File: config.mk
export PLATFORM = ihp-sg13g2
export DESIGN_NAME = bus_oe_arbiter
export DESIGN_NICKNAME = d
export VERILOG_FILES = /design/src/rtl/bus_oe_arbiter.sv
export SDC_FILE = /design/constraint.sdc
export NUM_CORES = 1
export LEC_CHECK = 0
export ABC_CLOCK_PERIOD_IN_PS = 2900
export BUFFER_PORTS_ARGS = -buffer_cell sg13g2_buf_2
export CAP_MARGIN = 20
export CORE_AREA = 18 18 81 84
export DETAILED_ROUTE_END_ITERATION = 8
export DIE_AREA = 0 0 99 102
export PLACE_DENSITY = 0.94
export SYNTH_ARGS = -nofsm -noshare
export SYNTH_HDL_FRONTEND = slang
export SYNTH_SLANG_ARGS = --single-unit
File: constraint.sdc
create_clock -name CLK -period 2.9 [get_ports CLK]
set_clock_uncertainty 0.2 [all_clocks]
set_input_delay 0.29 -clock CLK [delete_from_list [all_inputs] [get_ports CLK]]
set_output_delay 0.29 -clock CLK [all_outputs]
set_load 0.01 [all_outputs]
File: src/rtl/bus_oe_arbiter.sv
// Round-robin output-enable arbiter for N buffer banks on one shared,
// pulled-up tri-state data bus. A bank is enabled, allowed to settle, held
// while its requester wants the bus, and then released. Every bank stays off
// for a dead-time between grants, so two banks never drive the bus together.
//
// state  | meaning
// -------+----------------------------------------------------------------
// IDLE   | bus released; arbitrate among REQ at the next edge
// SETTLE | OE_ of the owner low, waiting SETTLE cycles before VALID
// HOLD   | owner drives a settled bus; VALID high; hold counter running
// DEAD   | all OE_ high for DEAD cycles; REQ ignored
module bus_oe_arbiter #(
   parameter int N        = 4,
   parameter int SETTLE   = 1,
   parameter int DEAD     = 2,
   parameter int MAX_HOLD = 16
) (
   input  logic                 CLK,
   input  logic                 RST_,
   input  logic [N-1:0]         REQ,
   output logic [N-1:0]         GNT,
   output logic [N-1:0]         OE_,
   output logic                 VALID,
   output logic [$clog2(N)-1:0] OWNER,
   output logic                 BUSY
);

   localparam int IW = $clog2(N);
   localparam int HW = (MAX_HOLD < 1) ? 1 : $clog2(MAX_HOLD + 1);

   localparam logic [1:0] ST_IDLE   = 2'd0;
   localparam logic [1:0] ST_SETTLE = 2'd1;
   localparam logic [1:0] ST_HOLD   = 2'd2;
   localparam logic [1:0] ST_DEAD   = 2'd3;

   localparam logic [N-1:0]  ONE_HOT0   = N'(1);
   localparam logic [IW:0]   N_W        = (IW + 1)'(N);
   localparam logic [IW-1:0] LAST_IDX   = IW'(N - 1);
   localparam logic [HW-1:0] HOLD_LIMIT = HW'(MAX_HOLD);
   // First HOLD cycle counts as one; with preemption disabled the counter stays at zero.
   localparam logic [HW-1:0] HOLD_FIRST = HW'((MAX_HOLD > 0) ? 1 : 0);
   localparam logic [3:0]    SETTLE_TC  = 4'(SETTLE - 1);
   localparam logic [3:0]    DEAD_TC    = 4'(DEAD - 1);

   logic [1:0]    state;
   logic [IW-1:0] ptr;
   logic [3:0]    tmr;
   logic [HW-1:0] hold_cnt;

   logic [IW-1:0] pick;
   logic          pick_ok;
   logic [IW:0]   sum;
   logic [IW-1:0] idx;
   logic          others_waiting;
   logic          owner_req;
   logic          preempt;
   logic          release_now;

   // OE_ is the exact complement of the registered grant vector
   assign OE_ = ~GNT;

   // first requester at or after the round-robin pointer; lowest offset wins
   always_comb begin
      pick    = '0;
      pick_ok = 1'b0;
      sum     = '0;
      idx     = '0;
      for (int i = N - 1; i >= 0; i--) begin
         sum = {1'b0, ptr} + (IW + 1)'(i);
         if (sum >= N_W) begin
            sum = sum - N_W;
         end
         idx = sum[IW-1:0];
         if (REQ[idx]) begin
            pick    = idx;
            pick_ok = 1'b1;
         end
      end
   end

   // release on owner drop (SETTLE or HOLD) or on preemption after MAX_HOLD cycles
   always_comb begin
      others_waiting = |(REQ & ~GNT);
      owner_req      = REQ[OWNER];
      preempt        = (MAX_HOLD > 0) && (hold_cnt == HOLD_LIMIT) && others_waiting;
      release_now    = ((state == ST_SETTLE) && !owner_req) ||
                       ((state == ST_HOLD) && (!owner_req || preempt));
   end

   // sequencing FSM with registered outputs
   always_ff @(posedge CLK) begin
      if (!RST_) begin
         state    <= ST_IDLE;
         GNT      <= '0;
         VALID    <= 1'b0;
         BUSY     <= 1'b0;
         OWNER    <= '0;
         ptr      <= '0;
         tmr      <= '0;
         hold_cnt <= '0;
      end else if (release_now) begin
         state    <= ST_DEAD;
         GNT      <= '0;
         VALID    <= 1'b0;
         ptr      <= (OWNER == LAST_IDX) ? '0 : OWNER + 1'b1;
         tmr      <= DEAD_TC;
         hold_cnt <= '0;
      end else begin
         case (state)
            ST_IDLE: begin
               if (pick_ok) begin
                  GNT   <= ONE_HOT0 << pick;
                  OWNER <= pick;
                  BUSY  <= 1'b1;
                  if (SETTLE == 0) begin
                     state    <= ST_HOLD;
                     VALID    <= 1'b1;
                     hold_cnt <= HOLD_FIRST;
                  end else begin
                     state <= ST_SETTLE;
                     tmr   <= SETTLE_TC;
                  end
               end
            end
            ST_SETTLE: begin
               if (tmr == 4'd0) begin
                  state    <= ST_HOLD;
                  VALID    <= 1'b1;
                  hold_cnt <= HOLD_FIRST;
               end else begin
                  tmr <= tmr - 1'b1;
               end
            end
            ST_HOLD: begin
               if (hold_cnt != HOLD_LIMIT) begin
                  hold_cnt <= hold_cnt + 1'b1;
               end
            end
            ST_DEAD: begin
               if (tmr == 4'd0) begin
                  state <= ST_IDLE;
                  BUSY  <= 1'b0;
               end else begin
                  tmr <= tmr - 1'b1;
               end
            end
            default: state <= ST_IDLE;
         endcase
      end
   end

endmodule
==> metrics.cfg, run 1 <==
[status]
status=completed

[routing]
postRouteAntennaNets=0
routed.top_layer=Metal4
dr.first_iter.drc_count=100
metal2_length_um=2410
drc=0
viasPerCell=6.01
route.metal3.wl_um=1570
wl_per_cell_um=20.7
metal4WireLength_um=143
firstDrtPassIters=4
vias=1196
wl_um=4130

[clock_network]
clock_path_buffers=2
clock_sinks=21
numCtsBuffers=5
root_buffer=buf_2
cts.repair.resized=0
clkSlewWorstSetupHoldPaths_ns=0.08
cts_tree=built
cts_max_level=2
holdBufCountCts=0
postCtsSetupBuffers=0
insertion_delay_ns=0.21

[placement]
dp_slack_ns=1.20
gp_congestion=0.452
dpl.cell_count=191
port_buffers=17
dp_hpwl_um=3270
place_area_um2=2640

[global_route]
grt_pass1_vias=1147
grt_max_degree=9
grt_util_all_layers_pct=6.35
overflow=0
grt_pass1_wl_um=7080
antenna_found_initial=0

[die]
taps=0
dieHeight_um=102
initial_core_util_pct=58.6
row_count=17
die_w_um=99
ioPinCount=18
die_area_um2=10100
core_um2=4010

[final_layout]
drive_gt1_share_pct=15.6
finalInstanceArea_um2=2700
diodes=0
nets=204
area_growth_pct=14.9
final_cells=199

[logic_synthesis]
synth_cells=153
synth_seq_cells=21
synth.distinct_cells=34
ys_warn_count=1
netlist_area_um2=2350
avgSynthCellArea_um2=15.3
synth_top_area_share_pct=43.8
ys_seq_area_share_pct=43.8
synthTopCellsByArea=dfrbpq_1, a21oi_1, nor2_1, nand2_1, mux2_1
yosysTopAreaCell=dfrbpq_1

[timing]
finalHoldViolCount=0
slew_viol_final=0
rsz0062_at_grt=false
fmax_mhz=607
tns_ns=0
worst_pin_slew_ns=0.362
finalCritPeriodShare_pct=56.8
setup_ws_ns=1.25
period_minus_slack_ns=1.65
slew_headroom_pct=85.5
setup-violations-final=0
drv_fanout=0

[pwr]
leakagePower_uw=0.0931
vdd_ir_drop_max_mv=2.03
power_density_nw_per_um2=258

[job]
cap_violations=0

[critical_path]
regToRegSetupSlack_ns=1.25
path_class=reg2reg
crit_arrival_ns=1.51
endpoint_kind=flop
start_kind=flop
cp_max_fo=8
worst-endpoint-required_ns=2.77

[worst_hold_path]
min_path_type=in2reg

## area by class of cell
| class | count | area (um^2) |
|---|---|---|
| tie | 21 | 152 |
| multi-input combinational | 116 | 1210 |
| clock inverter | 3 | 16.3 |
| sequential | 21 | 1030 |
| fill | 200 | 1310 |
| clock buffer | 5 | 45.4 |
| inverter | 12 | 65.3 |
| timing repair buffer | 21 | 183 |
## cell usage in the layout, fill, tap and decap left out, types with 2 or more instances in the layout
cell type | Yosys | final
nor3_1 | 5 | 5
a21oi_1 | 16 | 16
dfrbpq_1 | 21 | 21
a22oi_1 | 5 | 5
mux2_1 | 4 | 4
nor2b_1 | 8 | 8
inv_1 | 12 | 15
nor2_1 | 17 | 17
o21ai_1 | 7 | 7
xor2_1 | 3 | 3
a221oi_1 | 3 | 3
nor3_2 | 3 | 3
tiehi | 1 | 21
buf_1 | 1 | 4
nand2b_1 | 4 | 4
or2_1 | 3 | 3
nand2_1 | 14 | 14
buf_2 | 1 | 22
a21o_1 | 3 | 3
nor4_1 | 2 | 2
nor2b_2 | 2 | 2
nand3b_1 | 2 | 2
nand3_1 | 5 | 5
## logic make-up (layout without fill, tap and decap cells)
logic type      Yosys count  in the layout  synth area share (%)
other cells               1             21                 0.309
flops                    21             21                  43.8
simple gates             71             71                  28.1
xor+xnor                  4              4                  2.47
compound gates           35             35                  15.3
mux                       6              6                  5.56
buf+inv                  15             41                  4.48
## worst max-delay path, cell delays in order (launching register included)
cell and delay, ns:
dfrbpq_1 0.30, mux4_1 0.35, o21ai_1 0.17, a21o_2 0.22, buf_1 0.18, nor3_1 0.09
## through the flow
step	power (uW)	utilization (%)	hold WS, ns
final	696	67.3	0.0662
after global routing	730	67.3	0.0393
after CTS	696	67.3	0.0497
after detailed placement	599	65.7	0.100
after global placement	591	65.7	0.0983
after floorplan	556	-	0.0724
## report_power, final
group          switching, uW  total (uW)  internal (uW)
Clock                   64.5         102           37.6
Sequential              19.6         443            424
Combinational           86.6         150           63.4
## flip-flops by register name, summed over array words and instances, names as in the netlist
| register | cells |
|---|---|
| GNT | 4 |
| hold_cnt | 5 |
| state | 2 |
| VALID | 1 |
| BUSY | 1 |
| OWNER | 2 |
| tmr | 4 |
| ptr | 2 |
## cell usage after synthesis
cell,number
or3_1,1
mux2_2,1
a21o_2,1
nor3_1,5
buf_2,1
nor2_1,17
a221oi_1,3
a21oi_1,16
nand3_1,5
dfrbpq_1,21
nor3_2,3
nand2_1,14
nand2b_1,4
xnor2_1,1
buf_1,1
o21ai_1,7
nand4_1,1
or4_1,1
nor4_2,1
a21o_1,3
buf_8,1
mux2_1,4
xor2_1,3
or2_2,1
mux4_1,1
nand3b_1,2
a22oi_1,5
and4_1,1
tiehi,1
or2_1,3
nor2b_2,2
inv_1,12
nor2b_1,8
nor4_1,2
## layer usage
layer / up-vias / track usage, %
Metal5: - / 0
Metal1: 616 / -
Metal3: 37 / 8.55
Metal4: 0 / 0
Metal2: 543 / 17.8
## path summary, 6_finish.rpt
kind | end | depth (start not counted) | start
worst max-delay path | hold_cnt[2] | 5 | OWNER[0]
worst min-delay path | tmr[0] | 3 | RST_
worst max register to register | hold_cnt[2] | 5 | OWNER[0]
worst min register to register | VALID | 2 | VALID
(Power assumes the default switching activity.)
==> run 2, diff against run 1 <==
ABC_CLOCK_PERIOD_IN_PS = 1500   (was 2900)
CORE_AREA = not set   (was 18 18 81 84)
CORE_UTILIZATION = 52   (was not set)
DIE_AREA = not set   (was 0 0 99 102)
PLACE_DENSITY = 0.87   (was 0.94)
clock period = 1.5 ns   (was 2.9 ns; I/O delays follow)
==> metrics.cfg, run 2 (synthesis gave the netlist of run 1 again) <==
[global_route]
overflow=0
grt_pass1_wl_um=6820
grt_util_all_layers_pct=5.88
antenna_found_initial=0
grt_pass1_vias=1154
grt_max_degree=9

[routing]
viasPerCell=5.82
firstDrtPassIters=4
wl_per_cell_um=20.0
wl_um=4120
vias=1199
drc=0
postRouteAntennaNets=0
dr.first_iter.drc_count=78

[pwr]
power_frac_comb_pct=22.5
totalPowerFinal_uw=1350
intPower_uw=1020
pwr-share-clk_pct=14.4
power_density_nw_per_um2=491
p_switching_uw=330
seqPwrFrac_pct=63.0
p_sw_share_pct=24.4
leakagePower_uw=0.104
vdd_ir_drop_max_mv=4.59

[worst_hold_path]
min_path_type=reg2reg
min_from=tmr[3]

[status]
status=completed

[clock_network]
cts.repair.resized=0
cts_max_level=2
clock_path_buffers=2
insertion_delay_ns=0.20
cts_tree=built
numCtsBuffers=5
root_buffer=buf_2
clkSlewWorstSetupHoldPaths_ns=0.07
clock_sinks=21

[critical_path]
path_class=reg2reg
crit_arrival_ns=1.29
crit_start=hold_cnt[0]
endpoint_kind=flop
worst-endpoint-required_ns=1.38
start_kind=flop
worstReg2RegStart=hold_cnt[0]
cp_max_fo=7

[die]
ioPinCount=18
die_area_um2=10400
taps=0
initial_core_util_pct=54.8
core_um2=4290
dieHeight_um=102
row_count=17
die_w_um=102

[placement]
gp_congestion=0.454
place_area_um2=2670
port_buffers=17
dp_hpwl_um=3300

[final_layout]
regMostFlops=hold_cnt
diodes=0
final_common_cell=buf_2
finalInstanceArea_um2=2760
fillCellCount=234
area_growth_pct=17.5
final_cell_mix=buf_2, dfrbpq_1, tiehi
top_regs=hold_cnt (5), GNT (4), tmr (4)
nets=211
drive_gt1_share_pct=15.0
largest_register_ff_count=5

[timing]
fmax_mhz=707
slew_viol_final=0
drv_fanout=0
slew_headroom_pct=84.4
rsz0062_at_grt=false
worst_pin_slew_ns=0.390
setup-violations-final=0
finalHoldViolCount=0
holdWs_ns=0.112
tns_ns=0
finalCritPeriodShare_pct=94.3
period_minus_slack_ns=1.41

[job]
cap_violations=0

## run 2: final cells by class
class / count / area, um^2 / area share, %
Multi-Input combinational cell: 116 / 1210 / 43.8
Timing Repair Buffer: 28 / 243 / 8.82
Tie cell: 21 / 152 / 5.53
Clock inverter: 3 / 16.3 / 0.592
Sequential cell: 21 / 1030 / 37.3
Clock buffer: 5 / 45.4 / 1.64
Inverter: 12 / 65.3 / 2.37
## run 2: metal layers
metal   vias up  GRT usage [%]  wire (um)  part of all wire [%]
Metal3       37           8.46       1640                    40
Metal5        -              0          0                     0
Metal4        0              0        194                   4.7
Metal1      634              -          -                     -
Metal2      528           16.1       2290                    55
## run 2: what timing repair did
item,4_1_cts,5_1_grt
hold buffers,1,0
setup endpoints to repair,0,7
setup buffers,0,1
hold endpoints to repair,2,0
## run 2: final timing paths
kind | depth (start not counted) | slack, ns | endpoint
max | 6 | 0.09 | VALID
min | 2 | 0.11 | tmr[3]
max reg2reg | 6 | 0.09 | VALID
min reg2reg | 2 | 0.11 | tmr[3]
## run 2: power by group through the flow
stage | Clock (uW) | Sequential (uW) | Combinational [uW]
2_1_floorplan | 0 | 863 | 213
3_3_place_gp | 0 | 865 | 289
3_5_place_dp | 0 | 867 | 300
4_1_cts | 201 | 853 | 303
5_1_grt | 222 | 857 | 340
6_report | 195 | 853 | 305
## run 2: worst max-delay path, cell delays in order (launching register included)
cell and delay, ns:
dfrbpq_1 0.24, nor3_2 0.11, nand3_1 0.13, o21ai_1 0.17, a21o_2 0.21, buf_1 0.16, nor2_1 0.07
## run 2: stage by stage
stage | util, % | instances | setup WS, ns
floorplan | - | 173 | 0.175
global placement | 62.3 | 196 | 0.124
detailed placement | 62.3 | 196 | 0.0727
CTS | 64.2 | 205 | 0.0895
global route | 64.3 | 206 | 0.00249
finish | 64.3 | 206 | 0.0862
==> run 3, diff against run 2 <==
ABC_CLOCK_PERIOD_IN_PS = 1550   (was 1500)
CORE_UTILIZATION = 57   (was 52)
PLACE_DENSITY = 0.78   (was 0.87)
clock period = 1.55 ns   (was 1.5 ns; I/O delays follow)
==> metrics.cfg, run 3 (synthesis gave the netlist of run 1 again) <==
[job]
cap_violations=0

[die]
core_um2=3860
die_w_um=99.2
die_area_um2=9840
dieHeight_um=99.2
taps=0
initial_core_util_pct=60.8
row_count=16
ioPinCount=18

[placement]
gp_congestion=0.505
dp_hpwl_um=3320
dp_slack_ns=0.172
port_buffers=17
place_area_um2=2680

[final_layout]
finalInstanceArea_um2=2760
fillCellCount=198
largest_register_ff_count=5
drive_gt1_share_pct=15.7
diodes=0
nets=209
regMostFlops=hold_cnt
top_regs=hold_cnt (5), GNT (4), tmr (4)
final_cell_mix=buf_2, dfrbpq_1, tiehi
area_growth_pct=17.5
final_common_cell=buf_2
fin_util_pct=71.5

[clock_network]
clock_path_buffers=2
clock_sinks=21
cts_tree=built
numCtsBuffers=5
insertion_delay_ns=0.20
root_buffer=buf_2
clkSlewWorstSetupHoldPaths_ns=0.07
cts_max_level=2
cts.repair.resized=0

[worst_hold_path]
min_path_type=reg2reg

[critical_path]
crit_arrival_ns=1.28
cp_max_fo=7
worst-endpoint-required_ns=1.44
endpoint_kind=flop
slowest_stage=dfrbpq_1
crit_chain=nor3_2 -> nand3_1 -> o21ai_1 -> a21o_2 -> buf_8 -> nor2_1
path_class=reg2reg
slowest_delay_ns=0.25
start_kind=flop

[global_route]
grt_util_all_layers_pct=6.62
grt_max_degree=9
grt_pass1_vias=1212
grt_pass1_wl_um=7110
overflow=0
antenna_found_initial=0

[timing]
finalCritPeriodShare_pct=89.7
tns_ns=0
slew_headroom_pct=84.8
slew_viol_final=0
period_minus_slack_ns=1.39
setup-violations-final=0
finalHoldViolCount=0
rsz0062_at_grt=false
worst_pin_slew_ns=0.380
fmax_mhz=719
drv_fanout=0
holdWs_ns=0.118
setup_ws_ns=0.159

[status]
status=completed

[pwr]
leakagePower_uw=0.0791
power_density_nw_per_um2=475
vdd_ir_drop_max_mv=2.69

[routing]
wl_um=4200
postRouteAntennaNets=0
firstDrtPassIters=4
dr.first_iter.drc_count=108
drc=0
vias=1213
viasPerCell=5.95
wl_per_cell_um=20.6

==> run 3: cell count changes in the layout (fill, tap and decap cells not counted), sizes merged <==
cell and delta:
buf -2
==> run 3: path summary, 6_finish.rpt <==
check,start,to,slack (ns),cells past startpoint
setup reg to reg,hold_cnt[0],tmr[3],0.16,6
hold / removal,BUSY,BUSY,0.12,2
setup / recovery,hold_cnt[0],tmr[3],0.16,6
hold reg to reg,BUSY,BUSY,0.12,2
==> run 3: repair_timing <==
| item | CTS | global route |
|---|---|---|
| endpoints found under the setup margin | 0 | 0 |
| hold buffers | 1 | 0 |
| setup buffers | 0 | 0 |
| hold endpoints to repair | 2 | 0 |
==> run 3: layout make-up <==
type	count	area [um^2]	area share [%]
multi-input cells	116	1210	43.7
flip-flops and latches	21	1030	37.3
repair buffers	26	245	8.88
tie cells	21	152	5.52
inverters	12	65.3	2.37
clock buffers	5	45.4	1.64
clock inverters	3	16.3	0.592
==> run 3: per-layer routing <==
| layer | GRT usage [%] | wire [um] | vias to the layer above |
|---|---|---|---|
| Metal5 | 0 | 0 | - |
| Metal3 | 8.93 | 1650 | 47 |
| Metal2 | 18.6 | 2300 | 537 |
| Metal1 | - | - | 629 |
| Metal4 | 0.152 | 242 | 0 |
==> run 3: worst max-delay path: cells and delay by family (launching register included) <==
kind / cells / cell delay [ns]
flops: 1 / 0.25
compound gates: 2 / 0.43
simple gates: 3 / 0.30
buf+inv: 1 / 0.10
==> run 3: metrics by stage <==
step           power (uW)  instances
6_report             1310        204
5_1_grt              1380        204
4_1_cts              1320        204
3_5_place_dp         1130        195
2_1_floorplan        1040        173
3_3_place_gp         1120        195
==> run 3: power by group <==
group	switching, uW	internal [uW]
registers	31.5	793
logic	169	129
clock network	119	70.3
